## config.mk

```make
export PLATFORM = ihp-sg13g2
export DESIGN_NAME = fifo_16
export DESIGN_NICKNAME = d
export VERILOG_FILES = /design/src/rtl/fifo_16.sv
export SDC_FILE = /design/constraint.sdc
export NUM_CORES = 1
export LEC_CHECK = 0
export BUFFER_PORTS_ARGS = -buffer_cell sg13g2_buf_2
export CAP_MARGIN = 0
export CELL_PAD_IN_SITES_DETAIL_PLACEMENT = 0
export CELL_PAD_IN_SITES_GLOBAL_PLACEMENT = 2
export CORE_MARGIN = 22
export CORE_UTILIZATION = 41
export CTS_BUF_LIST = sg13g2_buf_2 sg13g2_buf_4 sg13g2_buf_8
export DETAILED_ROUTE_END_ITERATION = 10
export GPL_ROUTABILITY_DRIVEN = 1
export PLACE_DENSITY_LB_ADDON = 0.1
export SYNTH_ARGS = -nofsm -noshare
export SYNTH_HDL_FRONTEND = slang
export SYNTH_SLANG_ARGS = --single-unit
```

## constraint.sdc

```tcl
create_clock -name clk -period 1.4 [get_ports clk]
set_clock_uncertainty 0.15 [all_clocks]
set_input_delay 0.07 -clock clk [delete_from_list [all_inputs] [get_ports clk]]
set_output_delay 0.07 -clock clk [all_outputs]
set_load 0.1 [all_outputs]
```

## src/rtl/fifo_16.sv

```systemverilog
// Synchronous single-clock FIFO, DEPTH = 2**BUF_WIDTH words, with occupancy count and threshold flags.
// Latency: a word written at edge N is readable from edge N+1; buf_out is registered and updates on the read edge.
// Backpressure: a write into a full FIFO is dropped unless a read happens in the same cycle; a read from empty is ignored.
//
// Ports:
//   clk, rst           clock and synchronous active-high reset
//   buf_in, wr_en      write data and write request
//   rd_en, buf_out     read request and registered read data (holds when no read)
//   uH, uL             almost-full free-slot margin, almost-empty occupancy threshold
//   buf_empty/full, almost_full/empty, fifo_counter   status decoded from occupancy
module fifo_16 #(
  parameter int BUF_WIDTH  = 4,
  parameter int DATA_WIDTH = 4
) (
  input  logic                  clk,
  input  logic                  rst,
  input  logic [DATA_WIDTH-1:0] buf_in,
  input  logic                  wr_en,
  input  logic                  rd_en,
  input  logic [DATA_WIDTH-1:0] uH,
  input  logic [DATA_WIDTH-1:0] uL,
  output logic [DATA_WIDTH-1:0] buf_out,
  output logic                  buf_empty,
  output logic                  buf_full,
  output logic                  almost_full,
  output logic                  almost_empty,
  output logic [BUF_WIDTH:0]    fifo_counter
);

  localparam int DEPTH = 1 << BUF_WIDTH;
  localparam int CW    = BUF_WIDTH + 1;
  localparam logic [CW-1:0] DEPTH_C = CW'(DEPTH);

  logic [DATA_WIDTH-1:0] mem [DEPTH];
  logic [BUF_WIDTH-1:0]  wr_ptr;
  logic [BUF_WIDTH-1:0]  rd_ptr;
  logic                  we;
  logic                  re;
  logic [CW-1:0]         uh_ext;
  logic [CW-1:0]         ul_ext;

  // A full FIFO still accepts a write when a read frees a slot on the same edge.
  assign we = wr_en & (~buf_full | rd_en);
  assign re = rd_en & ~buf_empty;

  // Thresholds are resized (zero-extend or truncate) to counter width.
  always_comb begin
    uh_ext       = CW'(uH);
    ul_ext       = CW'(uL);
    buf_empty    = (fifo_counter == '0);
    buf_full     = (fifo_counter == DEPTH_C);
    almost_empty = (fifo_counter <= ul_ext);
    // Guard the subtraction so a margin of DEPTH or more never wraps.
    if (uh_ext >= DEPTH_C) begin
      almost_full = 1'b1;
    end else begin
      almost_full = (fifo_counter >= (DEPTH_C - uh_ext));
    end
  end

  // Storage is not reset; reset only blocks a write on that edge.
  always_ff @(posedge clk) begin
    if (we && !rst) begin
      mem[wr_ptr] <= buf_in;
    end
  end

  always_ff @(posedge clk) begin
    if (rst) begin
      wr_ptr       <= '0;
      rd_ptr       <= '0;
      fifo_counter <= '0;
      buf_out      <= '0;
    end else begin
      if (we) begin
        wr_ptr <= wr_ptr + 1'b1;
      end
      if (re) begin
        buf_out <= mem[rd_ptr];
        rd_ptr  <= rd_ptr + 1'b1;
      end
      case ({we, re})
        2'b10:   fifo_counter <= fifo_counter + 1'b1;
        2'b01:   fifo_counter <= fifo_counter - 1'b1;
        default: fifo_counter <= fifo_counter;
      endcase
    end
  end

endmodule

```

* After elaboration in Yosys (flattened, before gate mapping) *
Memories as Yosys holds them, arrays and structs flattened. A register that Yosys moved wholly into a read port is not among the register bits.
Cells that the tools add are included.
Widths: inputs -> output; s select.

word-level totals
  memories = 1
  register bits after elaboration = 13
  output and inout port bits = 13
  logic and storage cells = 26
  RAM bits = 64

memory list
  memory  depth  bits a word  rd ports  clocked after Yosys merged registers in  wr ports  line  text
  mem     16     4            1         1                                        1         34    logic [DATA_WIDTH-1:0] mem [DEPTH];

operators by class
  reduce and logical (&&, ||, !) cells = 4
  add/subtract/negate cells = 5
  magnitude comparators = 2
  eq/ne operators = 3
  mux-type cells = 3
  bitwise logic cells = 5

operators by type and width
  cell                 number
  $pmux 5 s2           1
  $add 4x1->4 const B  2
  $add 5x1->5 const B  1
  $eq 5x5->1 const B   1
  $ge 5x5->1           1
  $le 5x4->1           1
  $logic_not 5->1      1
  $sub 5x1->5 const B  1
  $sub 5x4->5 const A  1
  $and 1x1->1          2
  $eq 2x1->1 const B   1
  $eq 2x2->1 const B   1
  $mux 1               2
  $not 1->1            2
  $reduce_bool 2->1    1
  $logic_and 1x1->1    1
  $logic_not 1->1      1
  $or 1x1->1           1

* Logic depth before layout (Yosys ltp) *
Gate-level depths: netlist of the first run.

  depth after elaboration = 7
  depth in mapped cells = 8
  mapped depth without buffers = 5

* Worst setup path after synthesis of the first run *
No wires, ideal clock.

  kind = register to register
  start = register fifo_counter[1]
  end = register fifo_counter[3]
  setup time = 124 ps
  stages on the path, launching flop included = 7
  path slack = -802 ps
  data arrival time = 1928 ps
  required time = 1126 ps
  buffers on the path = 1
  path through = dfrbpq_1 > buf_1 > or4_1 > nor2_1 > o21ai_1 > xnor2_1 > nor2_1

between the ends
  elaborated cells on any way between the ends = 13
  those cells by class = add/sub: 2; eq/ne: 3; mux: 1; bitwise: 5; reduce/logical: 2

RTL lines
  item                                                    line  text
  start: declaration                                      27    output logic [BUF_WIDTH:0] fifo_counter
  start signal: assignment                                83    2'b10: fifo_counter <= fifo_counter + 1'b1;
  start signal: assignment                                84    2'b01: fifo_counter <= fifo_counter - 1'b1;
  start signal: assignment                                85    default: fifo_counter <= fifo_counter;
  $logic_not 5->1 (*)                                     50    buf_empty = (fifo_counter == '0);
  via buf_empty                                           23    output logic buf_empty,
  $not 1->1 (*)                                           44    assign re = rd_en & ~buf_empty;
  $and 1x1->1 (*)                                         44
  $eq 2x1->1 / $eq 2x2->1 (equally long branches)         82    case ({we, re})
  $pmux 5 s2 / $reduce_bool 2->1 (equally long branches)  n/a

Mark *: on every way through the listed nets, which the timed path passes. The rest lies on a longest branch.
A chain may end at the register's enable or synchronous reset.

* Worst setup path after layout of the first run *
  start = register fifo_counter[1]
  end = output almost_empty

between the ends
  longest elaborated chain between the ends = 1

RTL lines
  item              line  text
  $le 5x4->1        52    almost_empty = (fifo_counter <= ul_ext);
  end: declaration  26    output logic almost_empty,

Every way passes these cells.

==> key figures, run 1 <==
Logic synthesis
  • Ranking of synthesized cells by area: sg13g2_dfrbpq_1 (54%), sg13g2_mux2_1 (16%), sg13g2_mux4_1 (10%)
  • Cell area after synthesis: around 0.0073 mm2
  • Fraction of post-synthesis cell area in the top cell type by area: between 50 and 60%
  • Sequential element share of the synthesized area: a little over half
  • Synthesis Warnings: 1
  • Library cells used by synthesis: 30
  • Area leader, netlist: sg13g2_dfrbpq_1
  • Register bit count reported by yosys: 81
  • Cells after Synth: slightly above 300
  • Average instance area after synthesis: between 20 and 25 um2

Power and ir drop
  • Peak supply drop: 15.1 mV
  • Share of total power consumed by net switching: roughly a quarter
  • Combinational share of power: 24.4%
  • Net Switching: about 1.7 mW
  • Power per unit of standard cell area: between 700 and 800 mW/mm2
  • Clock network power share: 22.6%
  • Reported leakage power: around 580 nW
  • Internal cell power: 5.16 mW
  • Final Total Pwr: about 6.8 mW
  • Power share of the sequential group: between 50% and 60%

Placed design
  • Count of input and output buffers: 28
  • Half-perimeter wire length of the detailed placement result: slightly below 10000 um
  • Gpl congestion: roughly 0.48

Finish
  • Most common cell after layout, fill and taps aside: sg13g2_tiehi
  • Share of post-route cells with drive strength above 1: approximately a fifth
  • Commonest non-fill, non-tap cells in the layout: sg13g2_tiehi (81), sg13g2_dfrbpq_1 (76), sg13g2_mux2_1 (66)
  • Total area of sequential cells: between 0.003 and 0.004 mm2
  • Fin nets: 480
  • FILL cells: between 900 and 1000
  • Area taken by multi-input logic gates: between 0.003 and 0.004 mm2
  • Post-synthesis to final-layout area growth: 25.0%
  • # diodes: 0

Die
  • Row count: 35
  • I/O pin count: 29
  • Area enclosed by the die boundary: approximately 0.031 mm2
  • Effective utilization at floorplan: between 40% and 50%
  • Die height: about 180 um
  • Well Taps: 0
  • Core ar.: roughly 0.018 mm2
  • Chip width: approximately 180 um

Timing
  • # setup viols final: 1
  • Final hold slack: ~0.15 ns
  • Setup ws final: -0.0148 ns
  • Final critical path time including I/O delays and setup: around 1.4 ns
  • Setup TNS: -0.0148 ns
  • Achievable clock frequency: just over 700 MHz
  • Least-Margin Pin Slew: about 0.33 ns
  • Period utilisation layout: 101%
  • Relative slew slack: between 80% and 90%
  • Final Max Tran Viols: 0
  • Setup repair after global routing missed its margin: true
  • Fin. Hold Viols: 0
  • Max-fanout violation count: 1

GRT
  • Global-route wire length before repair: between 15000 and 20000 um
  • Pin count of the biggest net entering global routing: 17
  • GRT Util Overall: 5.83%
  • Vias in the first global route: ~3000
  • Number of antenna violations at the first check in global routing: 0
  • GRT overflow: 0

Route
  • Wirelength, routed: ~13000 um
  • Detail Route Metal4 WL: between 150 and 200 um
  • DRT antenna net count: 0
  • Vias per cell: approximately 5.6
  • Detail Route Metal3 WL: between 6000 and 7000 um
  • Drt initial violations: 100
  • Routed length per instance: between 20 and 30 um
  • Number of design rule violations left after detail routing: 0
  • Length of the first detailed-routing pass in iterations: 4
  • Sum of routed wire segments on Metal2: approximately 6600 um
  • Via Count: 2653

Worst setup path
  • Most used cell, CP: sg13g2_o21ai_1
  • Worst path required time: roughly 1.2 ns
  • Register-to-register setup slack: 0.01 ns
  • Category of the worst setup path capture point: output pin
  • Type of the worst setup path: reg -> out
  • Cell count of the worst reg-to-reg path: 7
  • Data arrival time at the worst-slack endpoint: between 1 and 1.5 ns
  • Critical Path Fanout Max: 5
  • Reg-to-reg endpoint: mem[7][1]$_DFFE_PP_
  • CP max-delay cell: sg13g2_dfrbpq_2
  • Chain of cells forming the critical path: buf_8 -> buf_16 -> nor2b_2 -> o21ai_1 -> o21ai_1 -> o21ai_1 -> a21oi_2 -> buf_8
  • Startpoint of the worst-slack reg-to-reg timing path: fifo_counter[1]$_SDFFE_PP0P_
  • Largest stage delay on the critical path: roughly 0.19 ns
  • Startpoint Class: flip-flop

Worst hold path
  • Beginning of the worst hold path: buf_out[1]$_SDFFE_PP0P_
  • Type of the most critical hold path: reg -> reg
  • End of the worst hold path: buf_out[1]$_SDFFE_PP0P_
  • Hold Crit Depth: 2

Clocking
  • # H-tree levels: 4
  • Clock tree sinks: 81
  • Bufs on Longest Clock Path: 2
  • Clock transition at path regs: around 0.03 ns
  • TritonCTS clock tree: built
  • Clock latency of the later-clocked register in the worst-skew pair: around 0.34 ns
  • Inserted Clock Buffers: 17
  • Clock tree root driver cell: sg13g2_buf_4

Outcome
  • Violations in the final reports: fanout limit, setup timing
  • Status: complete, but fails checks

Flow run
  • Count of max-cap constraint violations: 0
==> layer usage <==
layer,global-route usage [%],part of all wire [%]
Metal4,0,1.2
Metal2,13.7,51
Metal3,10.0,48
Metal5,0,0
==> worst max path at each step <==
| stage | from | endpoint | slack, ns |
|---|---|---|---|
| CTS | fifo_counter[1]$_SDFFE_PP0P_ | almost_empty | -0.06 |
| detailed placement | fifo_counter[0]$_SDFFE_PP0P_ | mem[11][1]$_DFFE_PP_ | -0.04 |
| global route | fifo_counter[1]$_SDFFE_PP0P_ | almost_empty | -0.11 |
| global placement | fifo_counter[0]$_SDFFE_PP0P_ | mem[11][3]$_DFFE_PP_ | 0.003 |
| floorplan | fifo_counter[1]$_SDFFE_PP0P_ | almost_full | -0.26 |
| finish | fifo_counter[1]$_SDFFE_PP0P_ | almost_empty | -0.01 |
==> registers in the layout (all words and copies together), names as in the netlist <==
name          flops
fifo_counter      5
buf_out           4
wr_ptr            4
rd_ptr            4
mem              64
==> cells by family (layout without fill, tap and decap cells) <==
| kind of cell | Yosys count | in the layout | synth area share, % |
|---|---|---|---|
| other | 1 | 81 | 0.0994 |
| flip-flops | 81 | 81 | 54.3 |
| AO/OA/AOI/OAI | 19 | 19 | 2.48 |
| multiplexers | 86 | 86 | 26.8 |
| buffers and inverters | 26 | 121 | 3.38 |
| XOR/XNOR | 12 | 12 | 2.39 |
| AND/OR/NAND/NOR | 77 | 77 | 10.5 |
==> worst max-delay path: cells and delay by family (launching register included) <==
family                 cells  cell delay [ns]
buffers and inverters      3             0.27
and+or+nand+nor            1             0.04
AOI/OAI and AO/OA          4             0.35
DFF                        1             0.19
==> synth_stat cells <==
master and n:
sg13g2_dfrbpq_1 81, sg13g2_and4_1 3, sg13g2_nor2b_1 4, sg13g2_a21oi_1 6
sg13g2_a22oi_1 2, sg13g2_xor2_1 5, sg13g2_or4_1 1, sg13g2_nor3_1 1
sg13g2_mux4_1 20, sg13g2_nand2b_1 5, sg13g2_or2_1 1, sg13g2_nand2_1 16
sg13g2_nor4_2 5, sg13g2_nand3b_1 1, sg13g2_nand3_1 9, sg13g2_buf_8 2
sg13g2_a221oi_1 1, sg13g2_o21ai_1 10, sg13g2_nand4_1 4, sg13g2_tiehi 1
sg13g2_nor2_1 21, sg13g2_mux2_1 66, sg13g2_inv_1 6, sg13g2_buf_4 4
sg13g2_buf_1 10, sg13g2_nor3_2 4, sg13g2_buf_2 4, sg13g2_nor2b_2 1
sg13g2_xnor2_1 7, sg13g2_and3_1 1
==> through the flow <==
step                area (um2)  worst slack, ns  std cells  utilization (%)
floorplan                 7940           -0.259        382                -
CTS                       9030          -0.0624        475             51.3
global route              9130           -0.109        477             51.9
global placement          8270          0.00333        430             47.0
finish                    9130          -0.0148        477             51.9
detailed placement        8270          -0.0407        430             47.0
==> area by class of cell <==
| type | instances | share of cell area (%) |
|---|---|---|
| multi-input cells | 194 | 34.2 |
| inverters | 6 | 0.358 |
| clock inverters | 15 | 0.895 |
| repair buffers | 83 | 10.2 |
| flip-flops and latches | 81 | 43.6 |
| clock buffers | 17 | 4.29 |
| tie cells | 81 | 6.44 |
==> power groups by stage <==
stage                     logic (mW)  registers (mW)  clock network (mW)
after floorplan                0.985            3.84                   0
after global placement          1.45            3.65                   0
after detailed placement        1.46            3.65                   0
after CTS                       1.64            3.62                1.57
after global routing            1.78            3.63                1.67
final                           1.67            3.62                1.54
==> timing repair <==
action | in CTS | in global routing
endpoints found under the hold margin | 49 | 0
pin swaps | 8 | 10
hold buffers | 7 | 0
setup endpoints to repair | 36 | 55
gates resized for setup | 17 | 10
setup buffers | 7 | 6
(Power assumes the default switching activity.)
==> inputs of run 2 (changes only) <==
--- a/config.mk
+++ b/config.mk
@@ -14,7 +14,7 @@
 export CTS_BUF_LIST = sg13g2_buf_2 sg13g2_buf_4 sg13g2_buf_8
 export DETAILED_ROUTE_END_ITERATION = 10
 export GPL_ROUTABILITY_DRIVEN = 1
-export PLACE_DENSITY_LB_ADDON = 0.1
+export PLACE_DENSITY = 0.75
 export SYNTH_ARGS = -nofsm -noshare
 export SYNTH_HDL_FRONTEND = slang
 export SYNTH_SLANG_ARGS = --single-unit
==> run 2 against run 1 <==
The flow still finishes with violations (fanout limit, setup timing); register-to-register slack worse by 0.02 ns; flip-flop and latch count stayed put; clock power hardly changed; sequential power barely moved; total power is essentially flat; largest cell class unchanged; combinational power hardly changed; global-route usage shrank 0.15 points; first-iteration DRC count is 38% lower; critical endpoint is now mem[8][3]$_DFFE_PP_; routed wire length down 2.3%.
==> key figures, run 2 (synthesized netlist as in run 1, its figures left out) <==
Timing
  • Final critical path time including I/O delays and setup: around 1.4 ns
  • Setup repair after global routing missed its margin: true
  • Least-Margin Pin Slew: around 0.31 ns
  • Period utilisation layout: 101%
  • Final hold slack: ~0.072 ns
  • Setup ws final: -0.0146 ns
  • Relative slew slack: approximately 90%
  • # setup viols final: 4
  • Achievable clock frequency: ~710 MHz
  • Max-fanout violation count: 1
  • Setup TNS: -0.0290 ns
  • Fin. Hold Viols: 0
  • Final Max Tran Viols: 0

Worst setup path
  • Startpoint of the worst-slack reg-to-reg timing path: fifo_counter[0]$_SDFFE_PP0P_
  • Startpoint Class: flip-flop
  • Worst path required time: between 1 and 1.5 ns
  • Type of the worst setup path: reg -> reg
  • Cell count of the worst reg-to-reg path: 8
  • Chain of cells forming the critical path: nor4_2 -> nand3_1 -> buf_1 -> and4_2 -> buf_1 -> nand3_1 -> buf_4 -> mux2_1
  • Top cell family by delay on the critical path: simple AND/OR/NAND/NOR gates
  • Largest stage delay on the critical path: around 0.19 ns
  • Capture point of the critical path: mem[8][3]$_DFFE_PP_
  • Critical Path Fanout Max: 4
  • Data arrival time at the worst-slack endpoint: between 1 and 1.5 ns
  • Depth of the critical timing path with buffers and inverters included: 8
  • Register-to-register setup slack: -0.01 ns
  • Reg-to-reg endpoint: mem[8][3]$_DFFE_PP_
  • CP max-delay cell: sg13g2_dfrbpq_2
  • Buffers & Inverters on Critical Path: 3
  • Origin of the worst setup path: fifo_counter[0]$_SDFFE_PP0P_
  • Category of the worst setup path capture point: flip-flop

Worst hold path
  • Beginning of the worst hold path: wr_en
  • Type of the most critical hold path: in -> reg

Outcome
  • Violations in the final reports: fanout limit, setup timing
  • Status: complete, but fails checks

Route
  • Routed length per instance: 25.8 um
  • Drt initial violations: 62
  • Number of design rule violations left after detail routing: 0
  • Length of the first detailed-routing pass in iterations: 4
  • Wirelength, routed: between 10000 and 15000 um
  • Vias per cell: about 5.4
  • DRT antenna net count: 0
  • Via Count: between 2000 and 3000

Finish
  • Non-filler cells in the finished layout: 486
  • Commonest non-fill, non-tap cells in the layout: sg13g2_tiehi (81), sg13g2_dfrbpq_1 (76), sg13g2_mux2_1 (66)
  • # diodes: 0
  • Most common cell after layout, fill and taps aside: sg13g2_tiehi
  • Max reg flops: 64
  • Fin nets: just under 500
  • Share of post-route cells with drive strength above 1: 18.9%
  • Final Core Density: a little over half
  • Leading registers by flop count: mem x64, fifo_counter x5
  • Largest register by flop count: mem
  • Post-synthesis to final-layout area growth: 27.0%
  • Design Area, Final: a little over 0.009 mm2
  • FILL cells: just under 1000

Power and ir drop
  • Power per unit of standard cell area: about 740 mW/mm2
  • Reported leakage power: slightly below 600 nW
  • Final Total Pwr: 6.82 mW
  • Peak supply drop: roughly 12 mV

Placed design
  • Count of input and output buffers: 28
  • Pre-CTS setup slack: -0.0439 ns
  • DP Cell Count: approximately 430
  • Half-perimeter wire length of the detailed placement result: 9370 um
  • Placed cell area: approximately 0.0083 mm2
  • Gpl congestion: just under 0.5

GRT
  • Pin count of the biggest net entering global routing: 17
  • Number of antenna violations at the first check in global routing: 0
  • Global-route wire length before repair: between 15000 and 20000 um
  • GRT overflow: 0
  • Vias in the first global route: between 2000 and 3000
  • GRT Util Overall: approximately 5.7%

Clocking
  • Bufs on Longest Clock Path: 2
  • Clock tree sinks: a little over 80
  • Clock transition at path regs: about 0.030 ns
  • Clock latency of the later-clocked register in the worst-skew pair: roughly 0.33 ns
  • # H-tree levels: 4
  • Inserted Clock Buffers: 17
  • TritonCTS clock tree: built
  • Clock tree root driver cell: sg13g2_buf_4

Die
  • Core ar.: 0.0176 mm2
  • Well Taps: 0
  • Area enclosed by the die boundary: between 0.03 and 0.04 mm2
  • I/O pin count: 29
  • Effective utilization at floorplan: about two fifths
  • Chip width: 177 um
  • Row count: 35
  • Die height: 177 um

Flow run
  • Count of max-cap constraint violations: 0
==> run 2: cell count changes in the layout (fill, tap and decap cells not counted) <==
cell	previous run	this run
sg13g2_and3_1	0	1
sg13g2_and3_2	1	0
sg13g2_and4_1	3	2
sg13g2_and4_2	0	1
sg13g2_buf_1	28	37
sg13g2_buf_16	1	3
sg13g2_buf_2	34	32
sg13g2_buf_8	24	25
sg13g2_dlygate4sd3_1	7	6
==> run 2: worst min-delay path by stage <==
| stage | to | slack (ns) | cells past startpoint |
|---|---|---|---|
| 2_1_floorplan | mem[1][0]$_DFFE_PP_ | 0.05 | 1 |
| 3_3_place_gp | buf_out[2]$_SDFFE_PP0P_ | 0.14 | 2 |
| 3_5_place_dp | buf_out[2]$_SDFFE_PP0P_ | 0.14 | 2 |
| 4_1_cts | fifo_counter[1]$_SDFFE_PP0P_ | 0.05 | 6 |
| 5_1_grt | wr_ptr[0]$_SDFFE_PP0P_ | 0.10 | 6 |
| 6_report | wr_ptr[0]$_SDFFE_PP0P_ | 0.07 | 6 |
==> run 2: cell type report <==
cell class                 count  area (um2)  share of cell area (%)
tie                           81         588                    6.34
clock inverter                15        81.6                   0.880
inverter                       6        32.7                   0.352
multi-input combinational    194        3120                    33.7
timing repair buffer          92        1080                    11.6
clock buffer                  17         392                    4.23
sequential                    81        3980                    42.9
==> run 2: what timing repair did <==
item,4_1_cts,5_1_grt
setup buffers,16,10
endpoints found under the hold margin,49,0
pin swaps,14,17
setup endpoints to repair,35,64
hold buffers,6,0
resized for setup,17,11
==> run 2: layer usage <==
layer	global-route usage [%]	routed length, um	vias up
Metal1	-	-	1458
Metal2	13.3	6520	1147
Metal3	9.74	5890	19
Metal4	0	135	0
Metal5	0	0	-
==> run 2: report_power, final <==
part | internal, mW | switching, mW | total [mW]
Clock | 0.893 | 0.631 | 1.52
Sequential | 3.49 | 0.128 | 3.62
Combinational | 0.802 | 0.876 | 1.68
==> run 2: tightest hold or removal path: stages <==
cell and delay, ns:
sg13g2_buf_2 0.06, sg13g2_buf_1 0.08, sg13g2_buf_1 0.14, sg13g2_nand2_1 0.07, sg13g2_xnor2_1 0.07, sg13g2_nor2_1 0.03
